**src/rtl/alu_pipe.sv**
```systemverilog
// Two-stage pipelined ALU with valid/ready handshakes on input and output.
// Optional accumulator chaining (acc_sel input) is enabled by defining ALU_PIPE_ACC_EN.
module alu_pipe #(
  parameter int unsigned WIDTH = 8
) (
  input  logic             clk,
  input  logic             rst_n,
  input  logic             in_valid,
  output logic             in_ready,
  input  logic [WIDTH-1:0] a,
  input  logic [WIDTH-1:0] b,
  input  logic [2:0]       op,
`ifdef ALU_PIPE_ACC_EN
  input  logic             acc_sel,
`endif
  output logic             out_valid,
  input  logic             out_ready,
  output logic [WIDTH-1:0] result,
  output logic             flag_z,
  output logic             flag_n,
  output logic             flag_c,
  output logic             flag_v
);

  typedef enum logic [2:0] {
    OP_ADD  = 3'b000,
    OP_SUB  = 3'b001,
    OP_AND  = 3'b010,
    OP_OR   = 3'b011,
    OP_XOR  = 3'b100,
    OP_NAND = 3'b101,
    OP_NOR  = 3'b110,
    OP_XNOR = 3'b111
  } op_e;

  logic             s1_valid;
  logic [WIDTH-1:0] s1_a;
  logic [WIDTH-1:0] s1_b;
  op_e              s1_op;
  logic             s2_valid;
  logic             advance;
  logic             accept;

  logic [WIDTH-1:0] a_eff;
  logic [WIDTH:0]   sum;
  logic [WIDTH:0]   diff;
  logic [WIDTH-1:0] res_d;
  logic             c_d;
  logic             v_d;

  assign advance   = !s2_valid || out_ready;
  assign in_ready  = !s1_valid || advance;
  assign accept    = in_valid && in_ready;
  assign out_valid = s2_valid;

`ifdef ALU_PIPE_ACC_EN
  logic             s1_acc;
  logic [WIDTH-1:0] acc_q;

  // Last result that left S2; cleared by reset.
  always_ff @(posedge clk or negedge rst_n) begin
    if (!rst_n) begin
      acc_q <= '0;
    end else if (s2_valid && out_ready) begin
      acc_q <= result;
    end
  end

  always_ff @(posedge clk) begin
    if (accept) begin
      s1_acc <= acc_sel;
    end
  end

  // Operand substitution is resolved in S1: any older in-flight op can only
  // sit in S2 by then, so S2 (if valid) is the youngest result, else acc_q.
  always_comb begin
    a_eff = s1_a;
    if (s1_acc) begin
      a_eff = s2_valid ? result : acc_q;
    end
  end
`else
  assign a_eff = s1_a;
`endif

  // Stage 1: operand capture. Only the valid bit needs reset.
  always_ff @(posedge clk or negedge rst_n) begin
    if (!rst_n) begin
      s1_valid <= 1'b0;
    end else if (in_ready) begin
      s1_valid <= in_valid;
    end
  end

  always_ff @(posedge clk) begin
    if (accept) begin
      s1_a  <= a;
      s1_b  <= b;
      s1_op <= op_e'(op);
    end
  end

  always_comb begin
    sum   = {1'b0, a_eff} + {1'b0, s1_b};
    diff  = {1'b0, a_eff} - {1'b0, s1_b};
    res_d = '0;
    c_d   = 1'b0;
    v_d   = 1'b0;
    case (s1_op)
      OP_ADD: begin
        res_d = sum[WIDTH-1:0];
        c_d   = sum[WIDTH];
        v_d   = (a_eff[WIDTH-1] == s1_b[WIDTH-1]) && (sum[WIDTH-1] != a_eff[WIDTH-1]);
      end
      OP_SUB: begin
        res_d = diff[WIDTH-1:0];
        c_d   = diff[WIDTH];
        v_d   = (a_eff[WIDTH-1] != s1_b[WIDTH-1]) && (diff[WIDTH-1] != a_eff[WIDTH-1]);
      end
      OP_AND:  res_d = a_eff & s1_b;
      OP_OR:   res_d = a_eff | s1_b;
      OP_XOR:  res_d = a_eff ^ s1_b;
      OP_NAND: res_d = ~(a_eff & s1_b);
      OP_NOR:  res_d = ~(a_eff | s1_b);
      OP_XNOR: res_d = ~(a_eff ^ s1_b);
      default: res_d = '0;
    endcase
  end

  // Stage 2: result and flags, held while the consumer stalls.
  always_ff @(posedge clk or negedge rst_n) begin
    if (!rst_n) begin
      s2_valid <= 1'b0;
      result   <= '0;
      flag_z   <= 1'b0;
      flag_n   <= 1'b0;
      flag_c   <= 1'b0;
      flag_v   <= 1'b0;
    end else if (advance) begin
      s2_valid <= s1_valid;
      if (s1_valid) begin
        result <= res_d;
        flag_z <= (res_d == '0);
        flag_n <= res_d[WIDTH-1];
        flag_c <= c_d;
        flag_v <= v_d;
      end
    end
  end

endmodule
```
**config.mk**
```make
export PLATFORM = ihp-sg13g2
export DESIGN_NAME = alu_pipe
export DESIGN_NICKNAME = d
export VERILOG_FILES = /design/src/rtl/alu_pipe.sv
export SDC_FILE = /design/constraint.sdc
export NUM_CORES = 1
export LEC_CHECK = 0
export CORE_MARGIN = 22
export CORE_UTILIZATION = 30
export DETAILED_ROUTE_END_ITERATION = 10
export DONT_BUFFER_PORTS = 1
export MAX_ROUTING_LAYER = Metal4
export PLACE_DENSITY = 0.54
export SKIP_LAST_GASP = 1
export SLEW_MARGIN = 20
export SYNTH_ARGS = -nofsm -noshare
export SYNTH_HDL_FRONTEND = slang
export SYNTH_SLANG_ARGS = --single-unit
```
**constraint.sdc**
```tcl
create_clock -name clk -period 2.1 [get_ports clk]
set_input_delay 0.21 -clock clk [delete_from_list [all_inputs] [get_ports clk]]
set_output_delay 0.21 -clock clk [all_outputs]
set_load 0.01 [all_outputs]
```
; Yosys cells after proc, flatten, opt, wreduce, memory -nomap -nowiden
; Cells that the tools add are included.
[totals]
output_inout_bits = 14
rom_bits = 0
register_bits = 33
latchBits = 0
input_bits = 23
mem_bits_rw = 0
mem_count = 0
[op_classes]
reduce_logical = 10
bitwise_logic = 6
div_mod_pow = 0
n_eq_ne = 11
shift = 0
n_addsub = 2
muxes = 3
mul = 0
magnitude_cmp = 0
[op_table]
columns = op, n
row1 = $pmux 8 s8, 1
row2 = $not 8->8, 3
row3 = $eq 3x3->1 const B, 4
row4 = $add 8x8->9, 1
row5 = $sub 8x8->9, 1
row6 = $and 8x8->8, 1
row7 = $logic_not 8->1, 1
row8 = $or 8x8->8, 1
row9 = $xor 8x8->8, 1
row10 = $eq 3x2->1 const B, 2
row11 = $pmux 1 s2, 2
row12 = $eq 3x1->1 const B, 1
row13 = $logic_and 1x1->1, 3
row14 = $logic_not 3->1, 1
row15 = $ne 1x1->1, 3
row16 = $logic_not 1->1, 2
row17 = $logic_or 1x1->1, 2
row18 = $reduce_and 2->1, 1
row19 = $eq 1x1->1, 1

; Depth between registers and ports, before layout
; Gate-level depths: netlist of run 1.
[logic_depth]
word_depth = 4
ltp_mapped = 12

; Worst setup path after synthesis of run 1
; No wires, ideal clock.
[synth_path]
path_kind = register to register
from = register s1_b[0]
to = register flag_z
synth_period_minus_slack_ns = 1.707
required_time_ns = 1.971
setup_slack_ns = 0.393
path_stages_with_launch = 11
arrival_ns = 1.578
path_cell_list = dfrbpq_1 -> buf_16 -> a21o_2 -> a21o_2 -> a221oi_1 -> or4_2 -> and3_1 -> mux2_2 -> nor4_2 -> nand4_1 -> o21ai_1
[synth_via]
elab_chain_cells = 4
word_cells_on_any_way = 10
[synth_rtl]
columns = item, line_no
row1 = from (decl), 38  ; logic [WIDTH-1:0] s1_b;
row2 = from (signal assigned), 99  ; s1_b <= b;
row3 = "parallel branches: the longest is 2 deep, another holds $sub 8x8->9", -
row4 = $pmux 8 s8 (*), 110  ; case (s1_op)
row5 = $logic_not 8->1 (*), 144  ; flag_z <= (res_d == '0);
row6 = to (signal assigned), 144
row7 = to (decl), 19  ; output logic flag_z,
; Every way passes the cells marked *.
; A chain may end at the register's enable or synchronous reset.

; Worst setup path after layout of run 1
[layout_path]
from = register s1_a[2], in the netlist a_eff[2]
to = register flag_z
[layout_via]
elab_chain_cells = 4
word_cells_on_any_way = 10
[layout_rtl]
columns = item, line_no
row1 = from (decl), 37  ; logic [WIDTH-1:0] s1_a;
row2 = from (signal assigned), 98  ; s1_a <= a;
row3 = "parallel branches: the longest is 2 deep, another holds $sub 8x8->9", -
row4 = $pmux 8 s8 (*), 110
row5 = $logic_not 8->1 (*), 144
; Marks and branches as above.

==> flow_metrics.env, run 1 <==
export IMPL_finalHoldViolCount=0
export IMPL_rr_startpoint="a_eff[2]$_DFFE_PP_"
export IMPL_drcViolationCount=0
export IMPL_cts_tree="done"
export IMPL_power_mw=2.17
export IMPL_ctsRootBufferMaster="buf_4"
export IMPL_critPathMaxFanout=7
export IMPL_ios=37
export IMPL_n_fill_cell=1234
export IMPL_ctsLongestPathBuffers=2
export IMPL_die_y_um=180
export IMPL_fin_skew_ns=0.00726
export IMPL_place_area_mm2=0.00539
export IMPL_power_leakage_nw=788
export IMPL_hold_path_class="in -> async"
export IMPL_final_area_mm2=0.00554
export IMPL_cp_end_kind="register"
export IMPL_synth_area_leaders="dfrbpq_1, mux2_1, o21ai_1"
export IMPL_antenna_found_initial=0
export IMPL_grt_max_degree=14
export IMPL_p_per_area_mw_per_mm2=392
export IMPL_die_area_mm2=0.0324
export IMPL_power_clock_fraction_pct=14.7
export IMPL_htreeDepth=3
export IMPL_diodes=0
export IMPL_cp_arrival_ns=2.01
export IMPL_routabilityCongestion=0.622
export IMPL_avgSynthCellArea_um2=13.6
export IMPL_worstMarginPinSlew_ns=0.352
export IMPL_wire_per_inst_um=27.3
export IMPL_vias_per_cell=6.71
export IMPL_ir_worst_vdd_v=0.00313
export IMPL_first_global_vias=2981
export IMPL_synth_cell_area_mm2=0.00555
export IMPL_port_buffers=0
export IMPL_die_w_um=180
export IMPL_drive_gt1_share_pct=5.03
export IMPL_netlist_instances=409
export IMPL_fin_crit_ns=1.91
export IMPL_start_util_pct=30.9
export IMPL_max_cap_violations=0
export IMPL_dp_hpwl_mm=9.65
export IMPL_ff2ff_setup_slack_ns=0.19
export IMPL_ant_nets=0
export IMPL_pwr_share_comb_pct=36.1
export IMPL_yosysMostFrequentCell="o21ai_1"
export IMPL_synth_seq_area_share_pct=28.2
export IMPL_grt_overflow=0
export IMPL_drt_pass1_iterations=4
export IMPL_rows=35
export IMPL_ys_types=40
export IMPL_drv_slew=0
export IMPL_clk_pin_slew_ns=0.04
export IMPL_fin_crit_sh_pct=90.9
export IMPL_yosys_area_top_type="dfrbpq_1"
export IMPL_yosys_most_used_dff="dfrbpq_1"
export IMPL_drt_iter0_markers=209
export IMPL_swShare_pct=33.1
export IMPL_wl_mm=11.9
export IMPL_slew_headroom_pct=86.0
export IMPL_grt_pass1_wl_mm=18.8
export IMPL_tap_cells=0
export IMPL_path_class="reg -> reg"
export IMPL_clk_latency_ns=0.23
export IMPL_ys_warn_count=1
export IMPL_cp_start_kind="register"
export IMPL_numCtsBuffers=9
export IMPL_switchingPower_uw=718
export IMPL_reg2regPathDepth=10
export IMPL_status="finished clean"
export IMPL_r2r_end="flag_z$_DFFE_PN0P_"
export IMPL_grt_usage_pct=6.90
export IMPL_seqPwrFrac_pct=49.2
export IMPL_cts_sinks=32
export IMPL_postCtsHoldBufs=0
export IMPL_synth_top_cells_by_count="o21ai_1, nand2_1, dfrbpq_1, nor2_1, a21oi_1"
export IMPL_core_area_mm2=0.0180
export IMPL_nets=462
export IMPL_fin_tns_setup_ns=0
export IMPL_ys_ff_latch=32
export IMPL_synth_top_area_share_pct=28.2
export IMPL_area_delta_synth_final_pct=-0.196
export IMPL_rsz0062_at_grt="no"
export IMPL_internal_power_mw=1.45
export IMPL_setup_viol=0
export IMPL_drv_fanout=0
export IMPL_via_count=2932
export IMPL_max_freq_ghz=0.524
export IMPL_worstPathRequired_ns=2.20
## final cells by class
class,instances,area (um^2),share of cell area (%)
inverter,19,103,1.87
multi-input combinational,315,3290,59.3
tie,19,138,2.49
timing repair buffer,43,314,5.66
sequential,32,1570,28.3
clock buffer,9,131,2.36
## repair_timing
item                                    CTS  global route
setup buffers                             0             3
endpoints found under the setup margin    0             1
gates resized for setup                   0             1
## per-layer routing
metal   vias up  routed length, um  global-route usage (%)
Metal1     1507                  -                       -
Metal2     1362               5820                    11.4
Metal3       63               5820                    8.75
Metal4        0                293                       0
Metal5        -                  0                       -
## power by group through the flow
stage               clock network [mW]  registers, mW  logic [mW]
CTS                              0.328           1.08       0.765
finish                           0.319           1.07       0.784
detailed placement                   0           1.08       0.762
global placement                     0           1.08       0.760
global route                     0.356           1.09       0.870
floorplan                            0           1.03       0.719
## worst max-delay path: stages, from the launching register on
cell and delay, ns:
dfrbpq_1 0.25, buf_1 0.18, nand2b_1 0.15, nand2_1 0.08
or4_1 0.13, nand3_1 0.25, mux2_1 0.20, nand3_1 0.08
a221oi_1 0.22, nand4_1 0.15, o21ai_1 0.10
## metrics by stage
step	hold slack, ns	util (%)	std cells	setup slack (ns)
5_1_grt	0.0467	30.8	437	0.0205
4_1_cts	0.0644	30.7	434	0.185
3_3_place_gp	0.283	30.0	425	0.262
2_1_floorplan	0.273	-	427	0.393
3_5_place_dp	0.285	30.0	425	0.195
6_report	0.0722	30.8	437	0.192
## placed cells by master, fill, tap and decap left out, types with 2 or more instances in the layout
cell type	synthesis	routed
dfrbpq_1	32	32
a21oi_1	28	28
a21o_1	10	10
a221oi_1	12	12
mux2_2	2	2
nor2b_1	9	9
nand2_1	41	41
buf_4	2	9
nor4_1	6	6
nand3b_1	2	2
and2_1	8	8
mux2_1	26	26
o21ai_1	43	43
buf_1	20	42
a22oi_1	9	9
and4_1	2	2
inv_1	19	19
nand3_1	13	13
nand2b_1	18	18
and3_1	5	5
nand4_1	10	10
nor3_1	17	17
or4_2	2	2
or4_1	6	6
a21o_2	2	2
or3_2	2	2
xnor2_1	2	2
tiehi	1	19
nor2_1	30	30
or2_1	3	3
xor2_1	2	2
## logic make-up (layout without fill, tap and decap cells)
kind of cell              Yosys count  after routing  synth area share, %
AOI/OAI and AO/OA                 104            104                 19.3
muxes                              28             28                 9.22
and+or+nand+nor                   179            179                 29.6
xor gates and xnor gates            4              4                 1.05
other                               1             19                0.131
DFF                                32             32                 28.2
buffers and inverters              61             71                 12.4
## state kept, by name, summed over array words and instances, names as in the netlist
signal     count
s1_valid       1
out_valid      1
flag_c         1
a_eff          8
s1_op          3
result         8
flag_z         1
s1_b           8
flag_v         1
## worst max path at each step
stage                         endpoint  slack, ns                from  cells past startpoint
detailed placement  flag_z$_DFFE_PN0P_       0.20  a_eff[0]$_DFFE_PP_                     10
CTS                 flag_z$_DFFE_PN0P_       0.19  a_eff[0]$_DFFE_PP_                     10
global route        flag_z$_DFFE_PN0P_       0.02  a_eff[2]$_DFFE_PP_                     10
global placement    flag_z$_DFFE_PN0P_       0.26  a_eff[0]$_DFFE_PP_                     10
floorplan           flag_z$_DFFE_PN0P_       0.39   s1_b[0]$_DFFE_PP_                     10
finish              flag_z$_DFFE_PN0P_       0.19  a_eff[2]$_DFFE_PP_                     10
(Power assumes the default switching activity.)
==> inputs of run 2 (changes only) <==
--- a/config.mk
+++ b/config.mk
@@ -5,12 +5,11 @@
 export SDC_FILE = /design/constraint.sdc
 export NUM_CORES = 1
 export LEC_CHECK = 0
-export CORE_MARGIN = 22
+export BUFFER_PORTS_ARGS = -buffer_cell sg13g2_buf_2
 export CORE_UTILIZATION = 30
 export DETAILED_ROUTE_END_ITERATION = 10
-export DONT_BUFFER_PORTS = 1
 export MAX_ROUTING_LAYER = Metal4
-export PLACE_DENSITY = 0.54
+export PLACE_DENSITY = 0.57
 export SKIP_LAST_GASP = 1
 export SLEW_MARGIN = 20
 export SYNTH_ARGS = -nofsm -noshare
==> run 2 against run 1 <==
Compared with the run above: clock power is 2% lower; non-clock buffer count grew 33; sequential cell count unchanged; largest cell class unchanged.
==> flow_metrics.env, run 2 (synthesis results as in run 1) <==
export IMPL_fin_crit_sh_pct=91.3
export IMPL_worst_slack_ns=0.183
export IMPL_dp_cells=459
export IMPL_hold_start="in_valid"
export IMPL_dp_hpwl_mm=9.51
export IMPL_rsz0062_at_grt="no"
export IMPL_ctsLongestPathBuffers=2
export IMPL_wire_per_inst_um=25.5
export IMPL_diodes=0
export IMPL_grt_pass1_wl_mm=18.7
export IMPL_slowest_delay_ns=0.24
export IMPL_die_y_um=171
export IMPL_ctsRootBufferMaster="buf_4"
export IMPL_fin_crit_ns=1.92
export IMPL_final_area_mm2=0.00585
export IMPL_cts_resized=0
export IMPL_cp_arrival_ns=2.02
export IMPL_reg2regPathDepth=11
export IMPL_ff2ff_setup_slack_ns=0.18
export IMPL_whs_endpoint="s1_valid$_DFFE_PN0P_"
export IMPL_status="finished clean"
export IMPL_fin_tns_setup_ns=0
export IMPL_cts_sinks=32
export IMPL_crit_top_cell="a21o_1"
export IMPL_wl_mm=12.0
export IMPL_area_delta_synth_final_pct=5.33
export IMPL_grt_overflow=0
export IMPL_htreeDepth=3
export IMPL_setup_viol=0
export IMPL_routabilityCongestion=0.597
export IMPL_rr_startpoint="s1_b[2]$_DFFE_PP_"
export IMPL_postCtsSetupBuffers=0
export IMPL_worstMarginPinSlew_ns=0.356
export IMPL_cts_tree="done"
export IMPL_grt_max_degree=9
export IMPL_via_count=3043
export IMPL_drcViolationCount=0
export IMPL_numCtsBuffers=9
export IMPL_cp_start_kind="register"
export IMPL_path_class="reg -> reg"
export IMPL_r2r_end="flag_z$_DFFE_PN0P_"
export IMPL_preCtsSetupSlack_ns=0.229
export IMPL_antenna_found_initial=0
export IMPL_final_common_cell="o21ai_1"
export IMPL_drive_gt1_share_pct=12.6
export IMPL_drv_fanout=0
export IMPL_finalHoldViolCount=0
export IMPL_grt_usage_pct=7.77
export IMPL_critPathMaxFanout=8
export IMPL_tap_cells=0
export IMPL_drv_slew=0
export IMPL_max_freq_ghz=0.522
export IMPL_final_core_util_pct=32.7
export IMPL_place_area_mm2=0.00570
export IMPL_cp_end_kind="register"
export IMPL_clk_latency_ns=0.23
export IMPL_critPathBufInv=2
export IMPL_first_global_vias=3009
export IMPL_timing_hold_ws_ns=0.147
export IMPL_vias_per_cell=6.47
export IMPL_fin_skew_ns=0.00730
export IMPL_die_area_mm2=0.0293
export IMPL_drt_iter0_markers=209
export IMPL_postCtsHoldBufs=0
export IMPL_crit_slowest_cell="dfrbpq_1"
export IMPL_ir_worst_vdd_v=0.00557
export IMPL_ant_nets=0
export IMPL_crit_family="simple AND/OR/NAND/NOR gates"
export IMPL_die_w_um=171
export IMPL_path_cells="buf_2 -> nand2b_1 -> and3_1 -> or4_1 -> nand3_1 -> buf_1 -> a21o_1 -> a21o_1 -> nor4_2 -> nand4_1 -> o21ai_1"
export IMPL_hold_depth=2
export IMPL_power_mw=2.23
export IMPL_final_cells=470
export IMPL_start_util_pct=31.0
export IMPL_port_buffers=36
export IMPL_clk_pin_slew_ns=0.04
export IMPL_ios=37
export IMPL_hold_path_class="in -> reg"
export IMPL_slew_headroom_pct=85.8
export IMPL_max_cap_violations=0
export IMPL_final_cell_mix="o21ai_1, nand2_1, buf_2, buf_1, dfrbpq_1"
export IMPL_core_area_mm2=0.0179
export IMPL_worstPathRequired_ns=2.20
export IMPL_p_per_area_mw_per_mm2=381
export IMPL_rows=35
export IMPL_power_leakage_nw=770
export IMPL_drt_pass1_iterations=4
export IMPL_nets=495
-- run 2: report_power, final --
part	switching [mW]	internal [mW]	total, mW
Combinational	0.498	0.367	0.865
Clock	0.156	0.157	0.314
Sequential	0.0732	0.973	1.05
-- run 2: layer usage --
metal,GRT usage (%),vias to the layer above,wire (um)
Metal1,-,1569,-
Metal5,-,-,0
Metal4,0.171,0,548
Metal3,9.53,106,5790
Metal2,13.1,1368,5640
-- run 2: area by class of cell --
class / count / area [um^2]
Tie cell: 19 / 138
Fill cell: 1237 / 12100
Sequential cell: 32 / 1570
Multi-Input combinational cell: 315 / 3290
Inverter: 19 / 103
Timing Repair Buffer: 76 / 621
Clock buffer: 9 / 131
-- run 2: worst reg2reg max path, delay by kind of cell, from the launching register on --
family | cells | stage delay (ns)
buffers and inverters | 2 | 0.27
DFF | 1 | 0.24
AOI/OAI and AO/OA | 3 | 0.32
and+or+nand+nor | 6 | 0.96
-- run 2: worst max path at each step --
stage | start | end | slack [ns] | depth (start not counted)
CTS | a_eff[1]$_DFFE_PP_ | flag_z$_DFFE_PN0P_ | 0.22 | 9
global placement | a_eff[1]$_DFFE_PP_ | flag_z$_DFFE_PN0P_ | 0.27 | 9
floorplan | s1_b[0]$_DFFE_PP_ | flag_z$_DFFE_PN0P_ | 0.39 | 10
finish | s1_b[2]$_DFFE_PP_ | flag_z$_DFFE_PN0P_ | 0.18 | 11
global route | s1_b[0]$_DFFE_PP_ | flag_z$_DFFE_PN0P_ | 0.03 | 11
detailed placement | s1_b[2]$_DFFE_PP_ | flag_z$_DFFE_PN0P_ | 0.23 | 10
==> inputs of run 3 (changes only) <==
--- a/config.mk
+++ b/config.mk
@@ -5,11 +5,13 @@
 export SDC_FILE = /design/constraint.sdc
 export NUM_CORES = 1
 export LEC_CHECK = 0
+export ABC_AREA = 1
 export BUFFER_PORTS_ARGS = -buffer_cell sg13g2_buf_2
 export CORE_UTILIZATION = 30
 export DETAILED_ROUTE_END_ITERATION = 10
+export GPL_TIMING_DRIVEN = 0
 export MAX_ROUTING_LAYER = Metal4
-export PLACE_DENSITY = 0.57
+export PLACE_DENSITY = 0.58
 export SKIP_LAST_GASP = 1
 export SLEW_MARGIN = 20
 export SYNTH_ARGS = -nofsm -noshare
==> run 3 against run 2 <==
Compared with the run above: critical path depth up 3; sequential power about the same; largest power group unchanged; worst hold slack better by 0.013 ns; via count down 31%; total power down 12%.
==> flow_metrics.env, run 3 <==
export IMPL_die_y_um=150
export IMPL_fin_crit_sh_pct=83.4
export IMPL_port_buffers=36
export IMPL_synth_top_area_share_pct=39.5
export IMPL_rr_startpoint="s1_op[2]$_DFFE_PP_"
export IMPL_ys_ff_latch=32
export IMPL_yosys_most_used_dff="dfrbpq_1"
export IMPL_dp_hpwl_mm=6.68
export IMPL_final_cell_mix="nand2_1, nor2_1, a21oi_1"
export IMPL_max_cap_violations=0
export IMPL_crit_slowest_cell="dfrbpq_1"
export IMPL_ir_worst_vdd_v=0.00429
export IMPL_diodes=0
export IMPL_synth_cell_area_mm2=0.00397
export IMPL_fin_crit_ns=1.75
export IMPL_seqPwrFrac_pct=53.9
export IMPL_wl_metal4_um=237
export IMPL_drv_fanout=0
export IMPL_worstPathRequired_ns=2.20
export IMPL_cp_end_kind="register"
export IMPL_hold_start="b[1]"
export IMPL_internal_power_mw=1.39
export IMPL_drt_pass1_iterations=4
export IMPL_hold_path_class="in -> reg"
export IMPL_wire_per_inst_um=21.8
export IMPL_n_fill_cell=893
export IMPL_synth_seq_area_share_pct=39.5
export IMPL_cts_resized=0
export IMPL_slew_headroom_pct=81.1
export IMPL_avgSynthCellArea_um2=12.8
export IMPL_cp_startpoint="s1_op[2]$_DFFE_PP_"
export IMPL_drt_iter0_markers=105
export IMPL_wl_metal2_mm=4.14
export IMPL_fin_tns_setup_ns=0
export IMPL_crit_end="flag_z$_DFFE_PN0P_"
export IMPL_antenna_found_initial=0
export IMPL_yosys_area_top_type="dfrbpq_1"
export IMPL_fin_skew_ns=0.00536
export IMPL_cts_sinks=32
export IMPL_ant_nets=0
export IMPL_grt_usage_pct=7.38
export IMPL_ys_warn_count=1
export IMPL_yosysMostFrequentCell="nand2_1"
export IMPL_timing_hold_ws_ns=0.160
export IMPL_routabilityCongestion=0.575
export IMPL_slowest_delay_ns=0.25
export IMPL_cp_arrival_ns=1.86
export IMPL_cts_tree="done"
export IMPL_rsz0062_at_grt="no"
export IMPL_wl_mm=8.32
export IMPL_critPathMaxFanout=8
export IMPL_reg2regPathDepth=14
export IMPL_swShare_pct=28.7
export IMPL_power_clock_fraction_pct=15.3
export IMPL_preCtsSetupSlack_ns=0.348
export IMPL_ios=37
export IMPL_synth_top_cells_by_count="nand2_1, nor2_1, a21oi_1, dfrbpq_1, inv_1"
export IMPL_clk_pin_slew_ns=0.04
export IMPL_path_cells="inv_2 -> nand3_1 -> inv_2 -> buf_1 -> o21ai_1 -> a21oi_1 -> nor3_1 -> nand3_1 -> nor2_1 -> nand2b_1 -> nor2_1 -> nor2b_1 -> nand2_1 -> nand2_1"
export IMPL_die_w_um=150
export IMPL_max_freq_ghz=0.571
export IMPL_rows=30
export IMPL_grt_max_degree=9
export IMPL_grt_overflow=0
export IMPL_area_delta_synth_final_pct=16.1
export IMPL_ys_types=25
export IMPL_drive_gt1_share_pct=18.4
export IMPL_nets=406
export IMPL_r2r_end="flag_z$_DFFE_PN0P_"
export IMPL_power_leakage_nw=537
export IMPL_ff2ff_setup_slack_ns=0.35
export IMPL_postCtsSetupBuffers=0
export IMPL_die_area_mm2=0.0225
export IMPL_status="finished clean"
export IMPL_clk_latency_ns=0.22
export IMPL_cp_start_kind="register"
export IMPL_final_common_cell="nand2_1"
export IMPL_first_global_vias=2195
export IMPL_path_class="reg -> reg"
export IMPL_synth_area_leaders="dfrbpq_1, nand2_1, a21oi_1"
export IMPL_routed_wl_metal3_mm=3.94
export IMPL_ctsLongestPathBuffers=2
export IMPL_netlist_instances=311
export IMPL_drcViolationCount=0
export IMPL_tap_cells=0
export IMPL_worst_slack_ns=0.349
export IMPL_setup_viol=0
export IMPL_numCtsBuffers=9
export IMPL_finalHoldViolCount=0
export IMPL_top_layer="Metal4"
export IMPL_ctsRootBufferMaster="buf_4"
export IMPL_pwr_share_comb_pct=30.8
export IMPL_core_area_mm2=0.0130
export IMPL_vias_per_cell=5.53
export IMPL_p_per_area_mw_per_mm2=425
export IMPL_grt_pass1_wl_mm=13.3
export IMPL_htreeDepth=3
export IMPL_start_util_pct=30.5
export IMPL_postCtsHoldBufs=0
export IMPL_via_count=2108
export IMPL_drv_slew=0
export IMPL_switchingPower_uw=562
export IMPL_worstMarginPinSlew_ns=0.474
[run 3: cell count changes after synthesis, sizes merged, moves of 10 or more]
cell and change:
nand2 +31, mux2 -20, nor2 +13, o21ai -32
a221oi -11, a21o -10, nand2b -16, inv +18
nand3 +14, buf -35, a21oi +15
[run 3: routing by layer]
metal	up-vias	track usage, %
Metal4	0	0.0614
Metal1	1168	-
Metal3	33	9.00
Metal2	907	12.6
Metal5	-	-
[run 3: worst min path at each step]
stage | end | cells past startpoint
final | s1_b[1]$_DFFE_PP_ | 3
after global routing | s1_op[0]$_DFFE_PP_ | 3
after CTS | s1_b[1]$_DFFE_PP_ | 3
after detailed placement | out_valid$_DFFE_PN0P_ | 1
after global placement | out_valid$_DFFE_PN0P_ | 1
after floorplan | out_valid$_DFFE_PN0P_ | 1
[run 3: power by group through the flow]
stage	Sequential [mW]	Combinational (mW)	Clock, mW
global route	1.07	0.683	0.343
floorplan	1.07	0.396	0
global placement	1.06	0.590	0
CTS	1.05	0.608	0.316
finish	1.05	0.602	0.300
detailed placement	1.06	0.606	0
[run 3: worst max-delay path, delay by kind of cell, from the launching register on]
| family | cells | cell delay [ns] |
|---|---|---|
| and+or+nand+nor | 9 | 0.88 |
| buffers and inverters | 3 | 0.32 |
| DFF | 1 | 0.25 |
| AOI/OAI and AO/OA | 2 | 0.20 |
[run 3: final cells by class]
type / instances / area (um^2) / share of cell area, %
plain buffers: 6 / 59.9 / 1.30
flip-flops and latches: 32 / 1570 / 34.0
inverters: 37 / 210 / 4.57
repair buffers: 43 / 377 / 8.20
multi-input cells: 235 / 2120 / 46.1
clock buffers: 9 / 131 / 2.84
tie cells: 19 / 138 / 2.99
[run 3: through the flow]
stage	total power [mW]	area (um^2)	utilization, %	instances
floorplan	1.46	4100	-	329
global placement	1.65	4420	34.0	365
detailed placement	1.67	4470	34.4	372
CTS	1.98	4600	35.4	381
global route	2.10	4600	35.4	381
finish	1.96	4600	35.4	381
[run 3: cell families after synthesis]
group | count (synthesis) | share of synthesized area [%]
muxes | 8 | 3.66
DFF | 32 | 39.5
xor gates and xnor gates | 4 | 1.46
and+or+nand+nor | 163 | 34.2
AOI/OAI and AO/OA | 60 | 14.2
other | 1 | 0.183
buffers and inverters | 43 | 6.82
